This run uses the ASAP7 PDK with modified .lib files. The gates' delay, capacitance and power values were changed, so the results differ from those of the original ASAP7. The other PDK files (.lef, .gds, wire RC) are unchanged.

<file path="src/rtl/mc_ctrl.sv">
`default_nettype none
// ============================================================================
// Module   : mc_ctrl
// Purpose  : Multi-cycle CPU control unit. Sequences each instruction through
//            FETCH / DECODE / EXEC / MEM / WB, drives the one-hot ALU op bus
//            and the register-file, memory and PC controls, absorbs
//            instruction/data memory stalls and counts retired instructions.
// Ports    : clk, rst          - clock, synchronous active-high reset
//            instr             - instruction word (sampled in FETCH only)
//            imem_ready        - instruction memory data valid
//            dmem_ready        - data memory access completes
//            zero              - ALU result is zero (beq)
//            alu_ctrl[5:0]     - one-hot ALU op {slt,or,and,add,subu,addu}
//            ir_we, pc_we      - IR load / PC write
//            pc_src[1:0]       - 0 PC+4, 1 branch target, 2 jump target
//            reg_we, reg_dst   - register write, rd(1)/rt(0) select
//            alu_src_imm       - ALU operand B from immediate
//            ext_sign          - sign(1)/zero(0) immediate extension
//            mem_rd, mem_we    - data memory read / write request
//            mem_to_reg        - write-back data from memory
//            illegal           - sticky unsupported-opcode flag
//            state[2:0]        - current state (debug)
//            instret[31:0]     - retired-instruction counter
// Revision : 1.0 - initial release
// ============================================================================
module mc_ctrl (
    input  logic        clk,
    input  logic        rst,
    input  logic [31:0] instr,
    input  logic        imem_ready,
    input  logic        dmem_ready,
    input  logic        zero,
    output logic [5:0]  alu_ctrl,
    output logic        ir_we,
    output logic        pc_we,
    output logic [1:0]  pc_src,
    output logic        reg_we,
    output logic        reg_dst,
    output logic        alu_src_imm,
    output logic        ext_sign,
    output logic        mem_rd,
    output logic        mem_we,
    output logic        mem_to_reg,
    output logic        illegal,
    output logic [2:0]  state,
    output logic [31:0] instret
);

    typedef enum logic [2:0] {
        ST_FETCH  = 3'd0,
        ST_DECODE = 3'd1,
        ST_EXEC   = 3'd2,
        ST_MEM    = 3'd3,
        ST_WB     = 3'd4,
        ST_TRAP   = 3'd7
    } state_t;

    localparam logic [5:0] c_OP_RTYPE = 6'h00;
    localparam logic [5:0] c_OP_ORI   = 6'h0D;
    localparam logic [5:0] c_OP_LW    = 6'h23;
    localparam logic [5:0] c_OP_SW    = 6'h2B;
    localparam logic [5:0] c_OP_BEQ   = 6'h04;
    localparam logic [5:0] c_OP_J     = 6'h02;

    localparam logic [5:0] c_ALU_ADDU = 6'b000001;
    localparam logic [5:0] c_ALU_SUBU = 6'b000010;
    localparam logic [5:0] c_ALU_ADD  = 6'b000100;
    localparam logic [5:0] c_ALU_AND  = 6'b001000;
    localparam logic [5:0] c_ALU_OR   = 6'b010000;
    localparam logic [5:0] c_ALU_SLT  = 6'b100000;

    state_t      r_state;
    logic [5:0]  r_op;
    logic [5:0]  r_funct;
    logic [31:0] r_instret;

    logic        w_is_rtype;
    logic        w_is_ori;
    logic        w_is_lw;
    logic        w_is_sw;
    logic        w_is_beq;
    logic        w_is_j;
    logic        w_legal;
    logic        w_retire;
    logic [5:0]  w_r_alu;
    logic        w_unused;

    // Only opcode and funct are used here; register/immediate fields go
    // straight to the datapath.
    assign w_unused = ^instr[25:6];

    // Decode is done from the latched fields so that instr may change freely
    // once FETCH has captured it.
    assign w_is_rtype = (r_op == c_OP_RTYPE);
    assign w_is_ori   = (r_op == c_OP_ORI);
    assign w_is_lw    = (r_op == c_OP_LW);
    assign w_is_sw    = (r_op == c_OP_SW);
    assign w_is_beq   = (r_op == c_OP_BEQ);
    assign w_is_j     = (r_op == c_OP_J);

    // R-type funct to one-hot ALU op; zero marks an unsupported funct.
    always_comb begin
        w_r_alu = 6'b000000;
        case (r_funct)
            6'h21:   w_r_alu = c_ALU_ADDU;
            6'h23:   w_r_alu = c_ALU_SUBU;
            6'h20:   w_r_alu = c_ALU_ADD;
            6'h24:   w_r_alu = c_ALU_AND;
            6'h25:   w_r_alu = c_ALU_OR;
            6'h2A:   w_r_alu = c_ALU_SLT;
            default: w_r_alu = 6'b000000;
        endcase
    end

    assign w_legal = (w_is_rtype && (w_r_alu != 6'b000000)) || w_is_ori ||
                     w_is_lw || w_is_sw || w_is_beq || w_is_j;

    // An instruction retires on the edge that leaves its final state.
    assign w_retire = ((r_state == ST_DECODE) && w_is_j)   ||
                      ((r_state == ST_EXEC)   && w_is_beq) ||
                      ((r_state == ST_MEM)    && w_is_sw && dmem_ready) ||
                      (r_state == ST_WB);

    always_ff @(posedge clk) begin
        if (rst) begin
            r_state   <= ST_FETCH;
            r_op      <= 6'h00;
            r_funct   <= 6'h00;
            r_instret <= 32'd0;
        end else begin
            case (r_state)
                ST_FETCH: begin
                    if (imem_ready) begin
                        r_op    <= instr[31:26];
                        r_funct <= instr[5:0];
                        r_state <= ST_DECODE;
                    end
                end
                ST_DECODE: begin
                    if (!w_legal)
                        r_state <= ST_TRAP;
                    else if (w_is_j)
                        r_state <= ST_FETCH;
                    else
                        r_state <= ST_EXEC;
                end
                ST_EXEC: begin
                    // Only legal non-jump instructions reach EXEC, so the
                    // final branch is beq.
                    if (w_is_rtype || w_is_ori)
                        r_state <= ST_WB;
                    else if (w_is_lw || w_is_sw)
                        r_state <= ST_MEM;
                    else
                        r_state <= ST_FETCH;
                end
                ST_MEM: begin
                    if (dmem_ready)
                        r_state <= w_is_lw ? ST_WB : ST_FETCH;
                end
                ST_WB:   r_state <= ST_FETCH;
                ST_TRAP: r_state <= ST_TRAP;
                default: r_state <= ST_FETCH;
            endcase

            if (w_retire)
                r_instret <= r_instret + 32'd1;
        end
    end

    // Output decode from registered state and latched fields; only ir_we and
    // pc_we look at live inputs (imem_ready, zero).
    always_comb begin
        alu_ctrl    = 6'b000000;
        ir_we       = 1'b0;
        pc_we       = 1'b0;
        pc_src      = 2'd0;
        reg_we      = 1'b0;
        reg_dst     = 1'b0;
        alu_src_imm = 1'b0;
        ext_sign    = 1'b0;
        mem_rd      = 1'b0;
        mem_we      = 1'b0;
        mem_to_reg  = 1'b0;
        illegal     = 1'b0;
        case (r_state)
            ST_FETCH: begin
                ir_we = imem_ready;
                pc_we = imem_ready;
            end
            ST_DECODE: begin
                if (w_is_j) begin
                    pc_we  = 1'b1;
                    pc_src = 2'd2;
                end
            end
            ST_EXEC: begin
                if (w_is_rtype) begin
                    alu_ctrl = w_r_alu;
                end else if (w_is_ori) begin
                    alu_ctrl    = c_ALU_OR;
                    alu_src_imm = 1'b1;
                end else if (w_is_lw || w_is_sw) begin
                    alu_ctrl    = c_ALU_ADDU;
                    alu_src_imm = 1'b1;
                    ext_sign    = 1'b1;
                end else if (w_is_beq) begin
                    alu_ctrl = c_ALU_SUBU;
                    ext_sign = 1'b1;
                    pc_src   = 2'd1;
                    pc_we    = zero;
                end
            end
            ST_MEM: begin
                // Address computation held for the whole access.
                alu_ctrl    = c_ALU_ADDU;
                alu_src_imm = 1'b1;
                ext_sign    = 1'b1;
                mem_rd      = w_is_lw;
                mem_we      = w_is_sw;
            end
            ST_WB: begin
                reg_we     = 1'b1;
                reg_dst    = w_is_rtype;
                mem_to_reg = w_is_lw;
                // Keep the ALU result stable while it is written back.
                if (w_is_rtype) begin
                    alu_ctrl = w_r_alu;
                end else if (w_is_ori) begin
                    alu_ctrl    = c_ALU_OR;
                    alu_src_imm = 1'b1;
                end
            end
            ST_TRAP: illegal = 1'b1;
            default: ;
        endcase
    end

    assign state   = r_state;
    assign instret = r_instret;

endmodule
`default_nettype wire

</file>
<file path="config.mk">
export PLATFORM = asap7
export DESIGN_NAME = mc_ctrl
export DESIGN_NICKNAME = d
export VERILOG_FILES = /design/src/rtl/mc_ctrl.sv
export SDC_FILE = /design/constraint.sdc
export NUM_CORES = 1
export LEC_CHECK = 0
export ABC_AREA = 0
export BC_NLDM_LIB_FILES = /design/modified/asap7sc7p5t_AO_RVT_FF_nldm_211120.lib /design/modified/asap7sc7p5t_INVBUF_RVT_FF_nldm_220122.lib /design/modified/asap7sc7p5t_OA_RVT_FF_nldm_211120.lib /design/modified/asap7sc7p5t_SIMPLE_RVT_FF_nldm_211120.lib /design/modified/asap7sc7p5t_SEQ_RVT_FF_nldm_220123.lib
export BUFFER_PORTS_ARGS = -buffer_cell BUFx2_ASAP7_75t_R
export CORE_MARGIN = 1
export CORE_UTILIZATION = 40
export CORNER = BC
export CTS_BUF_LIST = BUFx8_ASAP7_75t_R
export DETAILED_ROUTE_END_ITERATION = 8
export GPL_TIMING_DRIVEN = 0
export PLACE_DENSITY = 0.65
export SYNTH_ARGS = -nofsm -noshare
export SYNTH_HDL_FRONTEND = slang
export SYNTH_SLANG_ARGS = --single-unit
</file>
<file path="constraint.sdc">
# times in ps, capacitances in fF
create_clock -name clk -period 820 [get_ports clk]
set_clock_uncertainty 10 [all_clocks]
set_input_delay 82 -clock clk [delete_from_list [all_inputs] [get_ports clk]]
set_output_delay 82 -clock clk [all_outputs]
set_load 0.5 [all_outputs]
</file>
<file path="asap7_excerpts/config.mk">
# Some lines of asap7/config.mk
# A value set with ?= is a default, which the design's own settings replace.
export DONT_USE_CELLS          = *x1p*_ASAP7* *xp*_ASAP7*
export DONT_USE_CELLS          += SDF* ICG*
export PLACE_DENSITY ?= 0.60
export MIN_ROUTING_LAYER       ?= M2
export MIN_CLK_ROUTING_LAYER   ?= M4
export MAX_ROUTING_LAYER       ?= M7
</file>
<file path="asap7_excerpts/tech.lef">
# Some lines of asap7/lef/asap7_tech_1x_201209.lef
LAYER M2
  TYPE ROUTING ;
  DIRECTION HORIZONTAL ;
  WIDTH 0.018 ;
  PITCH 0.045 0.036 ;
END M2
LAYER M3
  TYPE ROUTING ;
  DIRECTION VERTICAL ;
  PITCH 0.036 ;
  WIDTH 0.018 ;
END M3
LAYER M4
  TYPE ROUTING ;
  DIRECTION HORIZONTAL ;
  PITCH 0.048 ;
  WIDTH 0.024 ;
END M4
LAYER M5
  TYPE ROUTING ;
  DIRECTION VERTICAL ;
  PITCH 0.048 ;
  WIDTH 0.024 ;
END M5
LAYER M6
  TYPE ROUTING ;
  DIRECTION HORIZONTAL ;
  PITCH 0.064 ;
  WIDTH 0.032 ;
END M6
LAYER M7
  TYPE ROUTING ;
  DIRECTION VERTICAL ;
  PITCH 0.064 ;
  WIDTH 0.032 ;
  TYPE ROUTING ;
  DIRECTION VERTICAL ;
END M7
# Some lines of asap7/lef/asap7sc7p5t_28_R_1x_220121a.lef
SITE asap7sc7p5t
  CLASS CORE ;
  SIZE 0.054 BY 0.270 ;
END asap7sc7p5t
</file>
<file path="asap7_excerpts/setRC.tcl">
# Some lines of asap7/setRC.tcl
# kohm/um and fF/um, for estimates until the routed wires are extracted.
set_layer_rc -layer M2 -resistance 4.62311E-02 -capacitance 1.84542E-01
set_layer_rc -layer M3 -resistance 3.63251E-02 -capacitance 1.53955E-01
set_layer_rc -layer M4 -resistance 2.03083E-02 -capacitance 1.89434E-01
set_layer_rc -layer M5 -resistance 1.93005E-02 -capacitance 1.71593E-01
set_layer_rc -layer M6 -resistance 1.18619E-02 -capacitance 1.76146E-01
set_layer_rc -layer M7 -resistance 1.25311E-02 -capacitance 1.47030E-01
set_wire_rc -signal -resistance 3.23151E-02 -capacitance 1.73323E-01
set_wire_rc -clock -resistance 5.13971E-02 -capacitance 1.44549E-01
</file>
<file path="asap7_excerpts/modified/cells.lib">
/* Modified .lib (not the original ASAP7 values) */
/* An excerpt, not the whole library; the values are the modified ones that the flow read. It holds,
   for a selection of cell families, the type with the most instances after synthesis of the first
   run. It also covers part of the worst setup path after synthesis of the first run. Some of that
   path's arcs have their delay table, with only the index points near the path's slews and loads.
   Where several tables fit an arc's edges, the slowest sets its delay; tables that set no delay on
   this path are left out. The other tables are samples, cut to their first index points. Units and
   nominal conditions, the same in each file, are given once. Other cells, attributes and tables are
   omitted. */
/* /design/modified/asap7sc7p5t_AO_RVT_FF_nldm_211120.lib (modified) */
library (asap7sc7p5t_AO_RVT_FF_nldm_211120) {
  delay_model : table_lookup;
  capacitive_load_unit (1,ff);
  leakage_power_unit : "1pW";
  time_unit : "1ps";
  voltage_unit : "1V";
  nom_voltage : 0.77;
  lu_table_template (delay_template_7x7_x1) {
    variable_1 : input_net_transition;
    variable_2 : total_output_net_capacitance;
  }
  cell (AO21x1_ASAP7_75t_R) {
    area : 0.08748;
    leakage_power () {
      value : 109.9;
    }
    pin (Y) {
      direction : output;
      function : "(A1 * A2) + (B)";
      max_capacitance : 46.08;
      timing () {
        related_pin : "B";
        timing_sense : positive_unate;
        timing_type : combinational;
        when : "(!A1 * A2)";
        cell_fall (delay_template_7x7_x1) {
          index_1 ("5, 10");
          index_2 ("0.72, 1.44");
          values ( \
            "23.5279, 26.9552", \
            "25.2781, 28.7081" \
          );
        }
      }
    }
    pin (A1) {
      direction : input;
      capacitance : 0.514607;
      rise_capacitance : 0.514607;
      fall_capacitance : 0.507626;
    }
    pin (A2) {
      direction : input;
      capacitance : 0.526364;
      rise_capacitance : 0.526364;
      fall_capacitance : 0.526221;
    }
    pin (B) {
      direction : input;
      capacitance : 0.526604;
      rise_capacitance : 0.520259;
      fall_capacitance : 0.526604;
    }
  }
}
/* /design/modified/asap7sc7p5t_INVBUF_RVT_FF_nldm_220122.lib (modified) */
library (asap7sc7p5t_INVBUF_RVT_FF_nldm_211120) {
  lu_table_template (delay_template_7x7_x1) {
    variable_1 : input_net_transition;
    variable_2 : total_output_net_capacitance;
  }
  cell (BUFx2_ASAP7_75t_R) {
    area : 0.0729;
    leakage_power () {
      value : 178.306;
    }
    pin (Y) {
      direction : output;
      function : "A";
      max_capacitance : 92.16;
    }
    pin (A) {
      direction : input;
      capacitance : 0.600124;
      rise_capacitance : 0.600124;
      fall_capacitance : 0.599774;
    }
  }
  cell (BUFx3_ASAP7_75t_R) {
    area : 0.08748;
    pin (Y) {
      direction : output;
      function : "A";
      max_capacitance : 92.16;
      timing () {
        related_pin : "A";
        timing_sense : positive_unate;
        timing_type : combinational;
        cell_fall (delay_template_7x7_x1) {
          index_1 ("5, 10, 20");
          index_2 ("5.76, 11.52");
          values ( \
            "24.2581, 31.3107", \
            "26.6223, 33.6777", \
            "31.1581, 38.2323" \
          );
        }
      }
    }
    pin (A) {
      direction : input;
      capacitance : 0.721254;
      rise_capacitance : 0.721101;
      fall_capacitance : 0.721254;
    }
  }
  cell (BUFx6f_ASAP7_75t_R) {
    area : 0.1458;
    pin (Y) {
      direction : output;
      function : "A";
      max_capacitance : 184.32;
      timing () {
        related_pin : "A";
        timing_sense : positive_unate;
        timing_type : combinational;
        cell_fall (delay_template_7x7_x1) {
          index_1 ("10, 20");
          index_2 ("5.76, 11.52");
          values ( \
            "22.0266, 26.0852", \
            "26.5845, 30.5687" \
          );
        }
      }
    }
    pin (A) {
      direction : input;
      capacitance : 1.38649;
      rise_capacitance : 1.38649;
      fall_capacitance : 1.3828;
    }
  }
  cell (INVx1_ASAP7_75t_R) {
    area : 0.04374;
    leakage_power () {
      value : 42.7272;
    }
    pin (Y) {
      direction : output;
      function : "!A";
      max_capacitance : 46.08;
      timing () {
        related_pin : "A";
        timing_sense : negative_unate;
        timing_type : combinational;
        cell_rise (delay_template_7x7_x1) {
          index_1 ("5, 10, 20");
          index_2 ("0.72, 1.44");
          values ( \
            "9.42095, 13.0031", \
            "12.1019, 16.0535", \
            "15.896, 21.1449" \
          );
        }
      }
    }
    pin (A) {
      direction : input;
      capacitance : 0.779436;
      rise_capacitance : 0.779393;
      fall_capacitance : 0.779436;
    }
  }
}
/* /design/modified/asap7sc7p5t_OA_RVT_FF_nldm_211120.lib (modified) */
library (asap7sc7p5t_OA_RVT_FF_nldm_211120) {
  lu_table_template (delay_template_7x7_x1) {
    variable_1 : input_net_transition;
    variable_2 : total_output_net_capacitance;
  }
  cell (OA211x2_ASAP7_75t_R) {
    area : 0.11664;
    leakage_power () {
      value : 163.706;
    }
    pin (Y) {
      direction : output;
      function : "(A1 * B * C) + (A2 * B * C)";
      max_capacitance : 92.16;
    }
    pin (A1) {
      direction : input;
      capacitance : 0.514108;
      rise_capacitance : 0.509807;
      fall_capacitance : 0.514108;
    }
    pin (A2) {
      direction : input;
      capacitance : 0.541898;
      rise_capacitance : 0.541564;
      fall_capacitance : 0.541898;
    }
    pin (B) {
      direction : input;
      capacitance : 0.415166;
      rise_capacitance : 0.415166;
      fall_capacitance : 0.408776;
    }
    pin (C) {
      direction : input;
      capacitance : 0.424898;
      rise_capacitance : 0.424898;
      fall_capacitance : 0.417185;
    }
  }
  cell (OAI21x1_ASAP7_75t_R) {
    area : 0.11664;
    pin (Y) {
      direction : output;
      function : "(!A1 * !A2) + (!B)";
      max_capacitance : 46.08;
      timing () {
        related_pin : "A2";
        timing_sense : negative_unate;
        timing_type : combinational;
        cell_rise (delay_template_7x7_x1) {
          index_1 ("20, 40");
          index_2 ("0.72, 1.44");
          values ( \
            "17.8455, 21.5003", \
            "22.2929, 26.756" \
          );
        }
      }
    }
    pin (A1) {
      direction : input;
      capacitance : 1.17725;
      rise_capacitance : 1.17725;
      fall_capacitance : 1.16367;
    }
    pin (A2) {
      direction : input;
      capacitance : 1.02497;
      rise_capacitance : 1.02373;
      fall_capacitance : 1.02497;
    }
    pin (B) {
      direction : input;
      capacitance : 1.30995;
      rise_capacitance : 1.30936;
      fall_capacitance : 1.30995;
    }
  }
}
/* /design/modified/asap7sc7p5t_SIMPLE_RVT_FF_nldm_211120.lib (modified) */
library (asap7sc7p5t_SIMPLE_RVT_FF_nldm_250407) {
  lu_table_template (delay_template_7x7) {
    variable_1 : input_net_transition;
    variable_2 : total_output_net_capacitance;
  }
  power_lut_template (power_template_7x7) {
    variable_1 : input_transition_time;
    variable_2 : total_output_net_capacitance;
  }
  cell (AND2x2_ASAP7_75t_R) {
    area : 0.08748;
    cell_leakage_power : 148.965;
    leakage_power () {
      value : 148.965;
    }
    pin (Y) {
      direction : output;
      function : "(A * B)";
      max_capacitance : 92.16;
    }
    pin (A) {
      direction : input;
      capacitance : 0.610769;
      rise_capacitance : 0.610769;
      fall_capacitance : 0.598575;
    }
    pin (B) {
      direction : input;
      capacitance : 0.623172;
      rise_capacitance : 0.62223;
      fall_capacitance : 0.623172;
    }
  }
  cell (AND3x1_ASAP7_75t_R) {
    area : 0.08748;
    pin (Y) {
      direction : output;
      function : "(A * B * C)";
      max_capacitance : 46.08;
      timing () {
        related_pin : "C";
        timing_sense : positive_unate;
        timing_type : combinational;
        cell_rise (delay_template_7x7) {
          index_1 ("10, 20, 40");
          index_2 ("0.72, 1.44");
          values ( \
            "19.2283, 22.0366", \
            "20.5228, 23.3405", \
            "22.3881, 25.2845" \
          );
        }
      }
    }
    pin (A) {
      direction : input;
      capacitance : 0.705588;
      rise_capacitance : 0.704616;
      fall_capacitance : 0.705588;
    }
    pin (B) {
      direction : input;
      capacitance : 0.661443;
      rise_capacitance : 0.661443;
      fall_capacitance : 0.649378;
    }
    pin (C) {
      direction : input;
      capacitance : 0.69705;
      rise_capacitance : 0.69705;
      fall_capacitance : 0.684156;
    }
  }
  cell (NAND2x1_ASAP7_75t_R) {
    area : 0.08748;
    cell_leakage_power : 119.757;
    leakage_power () {
      value : 119.757;
    }
    pin (Y) {
      direction : output;
      function : "(!A) + (!B)";
      max_capacitance : 46.08;
      timing () {
        related_pin : "A";
        timing_sense : negative_unate;
        timing_type : combinational;
        cell_rise (delay_template_7x7) {
          index_1 ("5, 10, 20");
          index_2 ("0.72, 1.44, 2.88");
          values ( \
            "13.9589, 17.563, 24.5687", \
            "16.9092, 20.5348, 27.5882", \
            "22.1297, 26.4436, 33.7752" \
          );
        }
      }
    }
    pin (A) {
      direction : input;
      capacitance : 1.29478;
      rise_capacitance : 1.29478;
      fall_capacitance : 1.25437;
    }
    pin (B) {
      direction : input;
      capacitance : 1.29666;
      rise_capacitance : 1.29473;
      fall_capacitance : 1.29666;
    }
  }
  cell (NOR2x1_ASAP7_75t_R) {
    area : 0.08748;
    cell_leakage_power : 115.141;
    leakage_power () {
      value : 115.141;
    }
    pin (Y) {
      direction : output;
      function : "(!A * !B)";
      max_capacitance : 46.08;
      timing () {
        related_pin : "A";
        timing_sense : negative_unate;
        timing_type : combinational;
        cell_rise (delay_template_7x7) {
          index_1 ("5, 10, 20");
          index_2 ("0.72, 1.44, 2.88");
          values ( \
            "9.81613, 12.5491, 17.8944", \
            "11.5793, 14.3995, 19.7716", \
            "13.8509, 17.2133, 23.1826" \
          );
        }
      }
    }
    pin (A) {
      direction : input;
      capacitance : 1.25286;
      rise_capacitance : 1.21066;
      fall_capacitance : 1.25286;
    }
    pin (B) {
      direction : input;
      capacitance : 1.26982;
      rise_capacitance : 1.26982;
      fall_capacitance : 1.26756;
    }
  }
  cell (OR3x1_ASAP7_75t_R) {
    area : 0.08748;
    cell_leakage_power : 105.57;
    leakage_power () {
      value : 105.57;
    }
    pin (Y) {
      direction : output;
      function : "(A) + (B) + (C)";
      max_capacitance : 46.08;
      internal_power () {
        related_pin : "C";
        rise_power (power_template_7x7) {
          index_1 ("5, 10, 20");
          index_2 ("0.72, 1.44, 2.88");
          values ( \
            "0.422265, 0.436083, 0.447425", \
            "0.411753, 0.422741, 0.435756", \
            "0.401892, 0.411718, 0.423828" \
          );
        }
      }
    }
    pin (A) {
      direction : input;
      capacitance : 0.68638;
      rise_capacitance : 0.68638;
      fall_capacitance : 0.68509;
    }
    pin (B) {
      direction : input;
      capacitance : 0.643846;
      rise_capacitance : 0.631533;
      fall_capacitance : 0.643846;
    }
    pin (C) {
      direction : input;
      capacitance : 0.678581;
      rise_capacitance : 0.664821;
      fall_capacitance : 0.678581;
    }
  }
  cell (OR5x1_ASAP7_75t_R) {
    area : 0.11664;
    pin (Y) {
      direction : output;
      function : "(A) + (B) + (C) + (D) + (E)";
      max_capacitance : 46.08;
      timing () {
        related_pin : "E";
        timing_sense : positive_unate;
        timing_type : combinational;
        cell_fall (delay_template_7x7) {
          index_1 ("20, 40");
          index_2 ("0.72, 1.44, 2.88");
          values ( \
            "39.882, 43.6222, 49.7055", \
            "42.6877, 46.4454, 52.5349" \
          );
        }
      }
    }
    pin (A) {
      direction : input;
      capacitance : 0.595707;
      rise_capacitance : 0.595707;
      fall_capacitance : 0.593708;
    }
    pin (B) {
      direction : input;
      capacitance : 0.548602;
      rise_capacitance : 0.536638;
      fall_capacitance : 0.548602;
    }
    pin (C) {
      direction : input;
      capacitance : 0.546498;
      rise_capacitance : 0.533953;
      fall_capacitance : 0.546498;
    }
    pin (D) {
      direction : input;
      capacitance : 0.546924;
      rise_capacitance : 0.533405;
      fall_capacitance : 0.546924;
    }
    pin (E) {
      direction : input;
      capacitance : 0.589731;
      rise_capacitance : 0.575352;
      fall_capacitance : 0.589731;
    }
  }
  cell (XNOR2x2_ASAP7_75t_R) {
    area : 0.16038;
    cell_leakage_power : 208.393;
    leakage_power () {
      value : 208.393;
    }
    pin (Y) {
      direction : output;
      function : "(A * B) + (!A * !B)";
      max_capacitance : 92.16;
      timing () {
        related_pin : "A";
        timing_sense : non_unate;
        timing_type : combinational;
        cell_rise (delay_template_7x7) {
          index_1 ("5, 10, 20");
          index_2 ("1.44, 2.88");
          values ( \
            "38.775, 43.015", \
            "40.9356, 45.1857", \
            "44.7171, 48.9618" \
          );
        }
      }
      internal_power () {
        related_pin : "B";
        rise_power (power_template_7x7) {
          index_1 ("5, 10");
          index_2 ("1.44, 2.88, 5.76");
          values ( \
            "2.48564, 2.52487, 2.55816", \
            "2.4619, 2.49878, 2.53411" \
          );
        }
      }
    }
    pin (A) {
      direction : input;
      capacitance : 1.158;
      rise_capacitance : 1.15114;
      fall_capacitance : 1.158;
    }
    pin (B) {
      direction : input;
      capacitance : 1.08534;
      rise_capacitance : 1.08534;
      fall_capacitance : 0.982492;
    }
  }
}
/* /design/modified/asap7sc7p5t_SEQ_RVT_FF_nldm_220123.lib (modified) */
library (asap7sc7p5t_SEQ_RVT_FF_nldm_220123) {
  lu_table_template (delay_template_7x7) {
    variable_1 : input_net_transition;
    variable_2 : total_output_net_capacitance;
  }
  power_lut_template (passive_power_template_7x1) {
    variable_1 : input_transition_time;
  }
  cell (DFFHQNx1_ASAP7_75t_R) {
    area : 0.2916;
    leakage_power () {
      value : 304.41;
    }
    pin (QN) {
      direction : output;
      function : "IQN";
      max_capacitance : 46.08;
      timing () {
        related_pin : "CLK";
        timing_sense : non_unate;
        timing_type : rising_edge;
        cell_fall (delay_template_7x7) {
          index_1 ("5, 10");
          index_2 ("1.44, 2.88, 5.76, 11.52");
          values ( \
            "64.7781, 75.2336, 91.2702, 118.018", \
            "67.544, 78.0019, 94.0367, 120.758" \
          );
        }
      }
    }
    pin (CLK) {
      direction : input;
      capacitance : 0.433268;
      rise_capacitance : 0.429483;
      fall_capacitance : 0.433268;
      internal_power () {
        when : "(!D * !QN)";
        fall_power (passive_power_template_7x1) {
          index_1 ("5, 10");
          values ( \
            "1.01461, 1.00642" \
          );
        }
      }
    }
    pin (D) {
      direction : input;
      capacitance : 0.51572;
      rise_capacitance : 0.51572;
      fall_capacitance : 0.513982;
    }
    ff (IQN,IQNN) {
      clocked_on : "CLK";
      next_state : "!D";
    }
  }
}
</file>
Results with the modified .lib:
Use of the excerpt's cells after synthesis of the first run
cells by type
  cell type         number  area of all instances (sq um)
  INVx1             53      2.318
  DFFHQNx1          47      13.705
  OR3x1             27      2.362
  AND2x2            26      2.274
  AND3x1            20      1.750
  OA211x2           16      1.866
  XNOR2x2           15      2.406
  OAI21x1           15      1.750
  AO21x1            15      1.312
  BUFx2             11      0.802
  NAND2x1           10      0.875
  NOR2x1            6       0.525
  OR5x1             4       0.467
  BUFx3             2       0.175
  BUFx6f            1       0.146
  other types (14)  63      7.057
  all cells         331     39.789

Worst setup path after synthesis of the first run, arc by arc
Ideal clock, no wire load.

start of the path
  path type = flip-flop to flip-flop
  clock arrival at the launching flip-flop = 0.0 ps

arcs
  cell type  arc        edges         slew at the input (ps)  fanout  output load (fF)  cell delay (ps)
  DFFHQNx1   CLK -> QN  rise -> fall  0.0                     4       3.41              75.4
  OR4x1      C -> Y     fall -> fall  49.3                    5       3.78              49.6
  OR5x1      E -> Y     fall -> fall  30.3                    1       1.38              44.8
  BUFx6f     A -> Y     fall -> fall  18.4                    9       7.02              26.7
  OR2x2      A -> Y     fall -> fall  14.2                    2       1.34              21.9
  AO21x1     B -> Y     fall -> fall  9.5                     1       0.72              25.1
  BUFx3      A -> Y     fall -> fall  12.8                    9       6.87              29.2
  BUFx4f     A -> Y     fall -> fall  21.5                    10      9.53              33.1
  OAI21x1    A2 -> Y    fall -> rise  22.7                    1       0.70              18.3
  AND3x1     C -> Y     rise -> rise  33.7                    1       0.52              21.0

end of the path
  arrival = 345.2 ps
  required time = 782.2 ps
  path slack = 437.0 ps

Results with the modified .lib:
==> results.sh, run 1 <==
export IMPL_post_place_cells=471
export IMPL_synth_flop_cell="DFFHQNx1"
export IMPL_rr_worst_depth=9
export IMPL_postCtsSetupRepairBufs=0
export IMPL_ff_latch_area_um2=13.71
export IMPL_multi_input_area_um2=22.53
export IMPL_worstPathRequired_ps=728
export IMPL_power_frac_seq_pct=43.7
export IMPL_fin_cells=479
export IMPL_r2r_start="instret[1]"
export IMPL_finalSetupTns_ps=0
export IMPL_grtUsagem4_pct=2.621
export IMPL_drt_wl_total_um=800
export IMPL_clock_root_buffer="BUFx8"
export IMPL_start_kind="register"
export IMPL_swShare_pct=28.95
export IMPL_period_needed_ps=466.0
export IMPL_syn_inst=331
export IMPL_cp_end_kind="output port"
export IMPL_use_m3_pct=13.32
export IMPL_path_clk_slew_ps=19
export IMPL_synth_area_leader_cell="DFFHQNx1"
export IMPL_cellInternalPower_uw=263.3
export IMPL_leakage_uw=0.05491
export IMPL_grt_max_degree=16
export IMPL_synthTopCellsByArea="DFFHQNx1 34%, XNOR2x2 6.0%, OR3x1 5.9%"
export IMPL_maxSlewHeadroom_pct=69.91
export IMPL_nNetsFinal=443
export IMPL_track_usage_pct=6.881
export IMPL_syn_area_per_cell_um2=0.1202
export IMPL_cts_resized=0
export IMPL_diodes=0
export IMPL_rows=36
export IMPL_worstHoldPathCells=2
export IMPL_grt_use_m2_pct=15.17
export IMPL_cp_arrival_ps=374
export IMPL_criticalPathCategory="register to output port"
export IMPL_seq_area_frac_synth_pct=34.44
export IMPL_hold_end="instret[23]"
export IMPL_final_util_pct=49.62
export IMPL_h_tree_depth=2
export IMPL_async_flop_share_pct=0
export IMPL_cap_violations=0
export IMPL_yosys_register_bits=47
export IMPL_boundaryPins=90
export IMPL_grt_pass1_vias=2870
export IMPL_gp_congestion=0.5480
export IMPL_ant_nets=0
export IMPL_power_frac_comb_pct=38.6
export IMPL_switchingPower_uw=107.3
export IMPL_synth_most_common_cell="INVx1"
export IMPL_initialDrtViolationCount=44
export IMPL_drv_slew=0
export IMPL_grt_pass1_wl_um=1317
export IMPL_die_h_um=11.97
export IMPL_layout_setup_ws_ps=354.0
export IMPL_vias_per_cell=6.303
export IMPL_top_usage_layer="M2"
export IMPL_layout_drive_gt1_share_pct=43.24
export IMPL_dp_slack_ps=416.6
export IMPL_tightest_slew_ps=96.28
export IMPL_cts_hold_buf=0
export IMPL_rsz0062_at_grt="no"
export IMPL_routedWlPerCell_um=1.670
export IMPL_finalCritPeriodShare_pct=56.82
export IMPL_clk_latency_ps=57
export IMPL_dr_total_vias=3019
export IMPL_synthDistinctLibCells=29
export IMPL_cts_sinks=47
export IMPL_hold_start="rst"
export IMPL_synth_common_cells="53 x INVx1, 47 x DFFHQNx1, 27 x OR3x1"
export IMPL_die_area_um2=143.4
export IMPL_drtPass1Iterations=2
export IMPL_post_dp_hpwl_um=623.8
export IMPL_synth_nets=368
export IMPL_reg2reg_to="instret[17]"
export IMPL_hp_class="primary input to register"
export IMPL_grt_overflow=0
export IMPL_syn2layout_area_growth_pct=20.45
export IMPL_initial_utilization_pct=41.20
export IMPL_clockPowerShare_pct=17.7
export IMPL_ir_drop_mv=1.982
export IMPL_fillers=561
export IMPL_syn_area_um2=39.79
export IMPL_numCtsBuffers=5
export IMPL_setup_viol=0
export IMPL_clockBufferDepth=2
export IMPL_place_port_buffers=68
export IMPL_cts_tree="built"
export IMPL_fp_dieW_um=11.97
export IMPL_max_freq_mhz=2146
export IMPL_yosysTopAreaCellShare_pct=34.44
export IMPL_p_per_area_nw_per_um2=7735
export IMPL_synth_warnings=1
export IMPL_ff2ff_setup_slack_ps=421
export IMPL_hold_viol_final=0
export IMPL_status="finished clean"
export IMPL_drc=0
export IMPL_design_core_area_um2=96.58
export IMPL_cp_max_fo=10
## worst max-delay path by stage
stage,from,to,slack (ps),cells past startpoint
global placement,instret[1],instret[17],417,9
detailed placement,instret[1],instret[17],417,9
global route,state[2],ir_we,338,5
CTS,state[2],ir_we,353,5
floorplan,instret[2],instret[16],437,9
finish,state[2],ir_we,354,5
## layer usage
layer	wire, um	vias to the layer above
M1	-	1270
M2	334	1571
M3	376	129
M4	55	49
M5	34	0
M6	0	0
M7	0	-
## critical path, cell delays in order, from the launching register on
cell	delay (ps)
DFFHQNx1	86
BUFx2	51
AND3x1	24
NAND2x1	42
INVx1	68
BUFx2	44
## per-stage QoR
stage,instance area [um2],hold WS [ps],power (uW)
global placement,46.85,72.11,309.4
detailed placement,46.85,73.25,310.3
finish,47.92,31.57,370.7
floorplan,39.79,68.53,285.8
CTS,47.92,32.68,371.8
global route,47.92,33.01,380.9
## final cells by class
| class | count | area share [%] |
|---|---|---|
| Inverter | 53 | 4.837 |
| Clock inverter | 3 | 0.4259 |
| Sequential cell | 47 | 28.60 |
| Tap cell | 72 | 4.381 |
| Buffer | 15 | 2.586 |
| Multi-Input combinational cell | 216 | 47.00 |
| Clock buffer | 5 | 1.825 |
| Timing Repair Buffer | 68 | 10.34 |
## placed cells by master (no fill, tap or decap), drive strengths merged, types with 15 or more instances in the layout
master	count
XNOR2	15
INV	56
OA211	16
AND3	20
OAI21	15
AND2	26
AO21	15
OR3	27
DFFHQN	47
BUF	88
OR2	18
## power groups by stage
stage / logic [uW] / clock network (uW) / registers (uW)
final: 143 / 65.5 / 162
after floorplan: 120 / 0 / 166
after detailed placement: 143 / 0 / 167
after global routing: 150 / 68.7 / 163
after global placement: 143 / 0 / 167
after CTS: 144 / 66.1 / 162
## sequential cells by signal, indices dropped and copies added, names as in the netlist
signal   flops
r_funct      6
instret     32
r_op         6
state        3
## cells by family after synthesis
| logic type | synth area share [%] |
|---|---|
| XOR/XNOR | 6.449 |
| AND/OR/NAND/NOR | 31.33 |
| buffers and inverters | 8.941 |
| flip-flops | 34.44 |
| AO/OA/AOI/OAI | 18.83 |
Power figures use the tool's default switching activity.
==> run 2: changes to the inputs <==
- ABC_AREA: 0 -> 1
- PLACE_DENSITY: 0.65 -> default
- clock period: 820 -> 450 ps (I/O delays scaled with it)
Results with the modified .lib:
==> run 2 against run 1 <==
  * Cell count rose by 22%
  * Clock power rose by 82%
  * Hold slack got worse by 24 ps
  * Critical endpoint is now alu_ctrl[4]
==> results.sh, run 2 <==
export IMPL_status="finished clean"
export IMPL_m4WireLength_um=73
export IMPL_hold_viol_final=0
export IMPL_fp_dieW_um=12.94
export IMPL_post_dp_hpwl_um=808.2
export IMPL_placed_area_um2=55.23
export IMPL_cts_tree="built"
export IMPL_h_tree_depth=2
export IMPL_finalSetupTns_ps=0
export IMPL_layout_common_cells="89 x BUFx2, 55 x INVx1, 47 x DFFHQNx1"
export IMPL_clk_latency_ps=57
export IMPL_grt_pass1_wl_um=1702
export IMPL_setup_viol=0
export IMPL_rsz0062_at_grt="no"
export IMPL_nNetsFinal=540
export IMPL_p_per_area_nw_per_um2=13510
export IMPL_synthTopCellsByArea="DFFHQNx1 29%, AOI21x1 11%, AND3x1 8.2%"
export IMPL_initial_utilization_pct=40.63
export IMPL_hp_class="primary input to register"
export IMPL_track_usage_pct=7.868
export IMPL_gp_congestion=0.5451
export IMPL_syn_inst=416
export IMPL_swShare_pct=32.52
export IMPL_path_clk_slew_ps=19
export IMPL_synth_nets=453
export IMPL_drtPass1Iterations=3
export IMPL_synth_common_cells="55 x INVx1, 47 x DFFHQNx1, 45 x AND3x1, 45 x AOI21x1, 36 x NAND2x1"
export IMPL_drt_wl_total_um=1026
export IMPL_async_flop_share_pct=0
export IMPL_layout_drive_gt1_share_pct=37.10
export IMPL_timing_hold_ws_ps=7.083
export IMPL_wl_m3_um=502
export IMPL_grt_overflow=0
export IMPL_cp_arrival_ps=347
export IMPL_clockPowerShare_pct=15.4
export IMPL_syn2layout_area_growth_pct=19.28
export IMPL_cts_sinks=47
export IMPL_cap_violations=0
export IMPL_design_core_area_um2=117.8
export IMPL_rr_worst_depth=10
export IMPL_seq_area_frac_synth_pct=28.63
export IMPL_clockBufferDepth=2
export IMPL_dr_total_vias=3716
export IMPL_boundaryPins=90
export IMPL_ir_drop_mv=4.616
export IMPL_cp_max_fo=6
export IMPL_tightest_slew_ps=91.97
export IMPL_synth_warnings=1
export IMPL_cellInternalPower_uw=520.6
export IMPL_fillers=677
export IMPL_finalCritPeriodShare_pct=89.35
export IMPL_layout_setup_ws_ps=47.90
export IMPL_drv_slew=0
export IMPL_worstHoldPathCells=2
export IMPL_leakage_uw=0.06525
export IMPL_diodes=0
export IMPL_largest_reg_flops=32
export IMPL_synth_flop_cell="DFFHQNx1"
export IMPL_cp_end_kind="output port"
export IMPL_synth_most_common_cell="INVx1"
export IMPL_syn_area_per_cell_um2=0.1151
export IMPL_yosys_register_bits=47
export IMPL_place_port_buffers=69
export IMPL_synthDistinctLibCells=32
export IMPL_rows=40
export IMPL_drc=0
export IMPL_initialDrtViolationCount=54
export IMPL_fin_area_um2=57.10
export IMPL_m2_length_um=418
export IMPL_clock_root_buffer="BUFx8"
export IMPL_final_common_cell="BUFx2"
export IMPL_maxSlewHeadroom_pct=71.26
export IMPL_power_frac_comb_pct=45.5
export IMPL_syn_area_um2=47.87
export IMPL_dp_slack_ps=78.80
export IMPL_criticalPathCategory="register to output port"
export IMPL_grt_pass1_vias=3674
export IMPL_grt_max_degree=16
export IMPL_ant_nets=0
export IMPL_die_area_um2=167.4
export IMPL_synth_area_leader_cell="DFFHQNx1"
export IMPL_power_frac_seq_pct=39.1
export IMPL_worstPathRequired_ps=395
export IMPL_cts_resized=0
export IMPL_start_kind="register"
export IMPL_die_h_um=12.94
export IMPL_vias_per_cell=6.363
export IMPL_max_freq_mhz=2487
export IMPL_yosysTopAreaCellShare_pct=28.63
export IMPL_switchingPower_uw=250.9
export IMPL_period_needed_ps=402.1
export IMPL_routedWlPerCell_um=1.757
export IMPL_numCtsBuffers=5
export IMPL_final_util_pct=48.47
run 2: metrics by stage:
| step | std cells | power (uW) |
|---|---|---|
| finish | 584 | 771.6 |
| global route | 584 | 793.7 |
| CTS | 584 | 775.1 |
| detailed placement | 565 | 659.6 |
| global placement | 565 | 659.4 |
| floorplan | 416 | 605.1 |
run 2: path summary, 6_finish.rpt:
path | from | end | slack (ps)
setup / recovery | r_op[3] | alu_ctrl[4] | 48
hold / removal | instr[30] | r_op[4] | 7
setup reg to reg | state[1] | instret[15] | 76
hold reg to reg | instret[18] | instret[18] | 75
run 2: area by class of cell:
class / count / area (um2) / area share, %
multi-input cells: 292 / 29.51 / 51.69
flip-flops and latches: 47 / 13.71 / 24.00
repair buffers: 80 / 5.832 / 10.21
inverters: 61 / 2.829 / 4.954
well taps: 80 / 2.333 / 4.086
plain buffers: 16 / 1.823 / 3.192
clock buffers: 5 / 0.8748 / 1.532
clock inverters: 3 / 0.1895 / 0.3320
run 2: metal layers:
metal / vias up / part of all wire [%] / track usage [%]
M1: 1554 / - / -
M2: 1972 / 41 / 16.89
M3: 155 / 49 / 16.18
M4: 35 / 7.1 / 2.824
M5: 0 / 3.1 / 2.496
M6: 0 / 0 / 0
M7: - / 0 / 0
run 2: what timing repair did:
action | 4_1_cts | 5_1_grt
setup buffers | 0 | 0
hold buffers | 11 | 0
endpoints found under the hold margin | 11 | 0
run 2: critical path, stage by stage, from the launching register on:
cell and delay (ps):
DFFHQNx1 98, AND3x1 32, AND3x1 34, INVx1 25
AO21x1 31, OA211x2 44, BUFx2 23
run 2: cell families after synthesis:
| kind of cell | share of synthesized area (%) |
|---|---|
| buffers and inverters | 9.717 |
| XOR/XNOR | 3.686 |
| AO/OA/AOI/OAI | 24.64 |
| flip-flops | 28.63 |
| AND/OR/NAND/NOR | 33.32 |
run 2: power by group through the flow:
stage | clock network (uW) | registers (uW) | logic [uW]
2_1_floorplan | 0 | 308 | 298
3_3_place_gp | 0 | 311 | 349
3_5_place_dp | 0 | 311 | 349
4_1_cts | 121 | 302 | 352
5_1_grt | 125 | 304 | 365
6_report | 119 | 302 | 351
==> run 3: changes to the inputs <==
- CELL_PAD_IN_SITES_DETAIL_PLACEMENT: default -> 1
- CELL_PAD_IN_SITES_GLOBAL_PLACEMENT: default -> 2
- CORE_UTILIZATION: 40 -> 34
- PLACE_DENSITY_LB_ADDON: default -> 0.1
Results with the modified .lib:
==> run 3 against run 2 <==
  * Total power shrank 0.29%
  * Clock power fell by 4%
  * Via count rose by 0.27%
  * Die area rose by 15%
  * Routed wire length rose by 13%
  * Cell area increased by 0.20%
  * Largest power group unchanged
  * Highest routed layer unchanged
  * Sequential power about the same
  * Sequential cell count unchanged
==> results.sh, run 3 (same netlist as run 2, synthesis figures left out) <==
export IMPL_status="finished clean"
export IMPL_grt_use_m2_pct=15.99
export IMPL_worstHoldPathCells=2
export IMPL_post_place_cells=571
export IMPL_die_area_um2=192.2
export IMPL_h_tree_depth=2
export IMPL_setup_viol=0
export IMPL_post_dp_hpwl_um=915.6
export IMPL_clk_latency_ps=57
export IMPL_period_needed_ps=400.1
export IMPL_drv_slew=0
export IMPL_design_core_area_um2=137.3
export IMPL_top_usage_layer="M3"
export IMPL_cap_violations=0
export IMPL_final_common_cell="BUFx2"
export IMPL_clockPowerShare_pct=14.8
export IMPL_gp_congestion=0.5074
export IMPL_slowest_delay_ps=98
export IMPL_boundaryPins=90
export IMPL_ant_nets=0
export IMPL_clock_root_buffer="BUFx8"
export IMPL_p_per_area_nw_per_um2=13450
export IMPL_rr_worst_depth=10
export IMPL_final_util_pct=41.67
export IMPL_hold_start="instr[30]"
export IMPL_hold_viol_final=0
export IMPL_finalCritPeriodShare_pct=88.92
export IMPL_fin_cells=590
export IMPL_track_usage_pct=7.563
export IMPL_syn2layout_area_growth_pct=19.53
export IMPL_ir_drop_mv=4.180
export IMPL_finalSetupTns_ps=0
export IMPL_reg2reg_to="instret[29]"
export IMPL_clockBufferDepth=2
export IMPL_power_frac_seq_pct=39.2
export IMPL_place_port_buffers=69
export IMPL_max_freq_mhz=2499
export IMPL_switchingPower_uw=250.4
export IMPL_r2r_start="state[1]"
export IMPL_path_clk_slew_ps=19
export IMPL_tightest_slew_ps=88.23
export IMPL_cp_arrival_ps=345
export IMPL_numCtsBuffers=5
export IMPL_drt_wl_total_um=1157
export IMPL_grt_pass1_vias=3810
export IMPL_cp_slowest_cell="DFFHQNx1"
export IMPL_dr_total_vias=3726
export IMPL_grtUsagem4_pct=2.954
export IMPL_worstPathRequired_ps=395
export IMPL_crit_path_frequent_cell="AND3x1"
export IMPL_cp_max_fo=6
export IMPL_criticalPathCategory="register to output port"
export IMPL_postCtsSetupRepairBufs=0
export IMPL_cellInternalPower_uw=518.9
export IMPL_routedWlPerCell_um=1.961
export IMPL_die_h_um=13.87
export IMPL_hp_class="primary input to register"
export IMPL_layout_drive_gt1_share_pct=36.51
export IMPL_ff2ff_setup_slack_ps=79
export IMPL_cp_end_kind="output port"
export IMPL_p_total_uw=769.4
export IMPL_vias_per_cell=6.315
export IMPL_drc=0
export IMPL_leakage_uw=0.06516
export IMPL_grt_pass1_wl_um=1859
export IMPL_largest_reg_flops=32
export IMPL_rows=43
export IMPL_crit_buf_inv=2
export IMPL_use_m3_pct=16.04
export IMPL_initial_utilization_pct=34.86
export IMPL_grt_max_degree=14
export IMPL_maxSlewHeadroom_pct=72.43
export IMPL_rsz0062_at_grt="no"
export IMPL_drtPass1Iterations=4
export IMPL_fp_dieW_um=13.87
export IMPL_power_frac_comb_pct=45.9
export IMPL_layout_common_cells="89 x BUFx2, 58 x INVx1, 47 x DFFHQNx1"
export IMPL_nNetsFinal=540
export IMPL_hold_end="r_op[4]"
export IMPL_diodes=0
export IMPL_swShare_pct=32.55
export IMPL_path_cells="AND3x1 > AND3x1 > INVx1 > AO21x1 > OA211x2 > BUFx2"
export IMPL_initialDrtViolationCount=63
export IMPL_start_kind="register"
export IMPL_cts_tree="built"
export IMPL_cp_top_family="flip-flops"
export IMPL_grt_overflow=0
export IMPL_cts_sinks=47
-- run 3: cell type report --
class | count | area, um2
Inverter | 61 | 2.829
Sequential cell | 47 | 13.71
Buffer | 16 | 1.823
Clock buffer | 5 | 0.8748
Multi-Input combinational cell | 292 | 29.51
Fill cell | 944 | 80.09
Timing Repair Buffer | 80 | 5.832
Clock inverter | 3 | 0.1312
Tap cell | 86 | 2.508
-- run 3: metal layers --
metal	routed length (um)	vias to the layer above
M4	66	37
M2	475	2018
M1	-	1554
M6	0	0
M7	0	-
M3	587	117
M5	27	0
-- run 3: power by group through the flow --
stage / Combinational, uW / Clock, uW / Sequential (uW)
detailed placement: 354 / 0 / 311
floorplan: 298 / 0 / 308
finish: 353 / 114 / 302
CTS: 358 / 117 / 302
global route: 370 / 121 / 303
global placement: 353 / 0 / 310
-- run 3: what timing repair did --
| item | CTS | global route |
|---|---|---|
| endpoints found under the hold margin | 11 | 0 |
| gates resized for setup | 0 | 0 |
| hold buffers | 11 | 0 |
-- run 3: worst max path at each step --
stage / start / cells past startpoint / end
after CTS: r_op[3] / 6 / alu_ctrl[4]
after floorplan: state[1] / 10 / instret[0]
after global placement: state[1] / 11 / instret[9]
final: r_op[3] / 6 / alu_ctrl[4]
after detailed placement: state[1] / 11 / instret[11]
after global routing: r_op[3] / 6 / alu_ctrl[4]
-- run 3: stage by stage --
stage	worst slack [ps]	cell area (um2)	hold WS, ps
floorplan	97.88	47.87	43.37
global placement	81.24	55.40	61.08
detailed placement	80.04	55.40	61.32
CTS	47.58	57.21	4.927
global route	34.50	57.21	3.569
finish	49.85	57.21	5.749
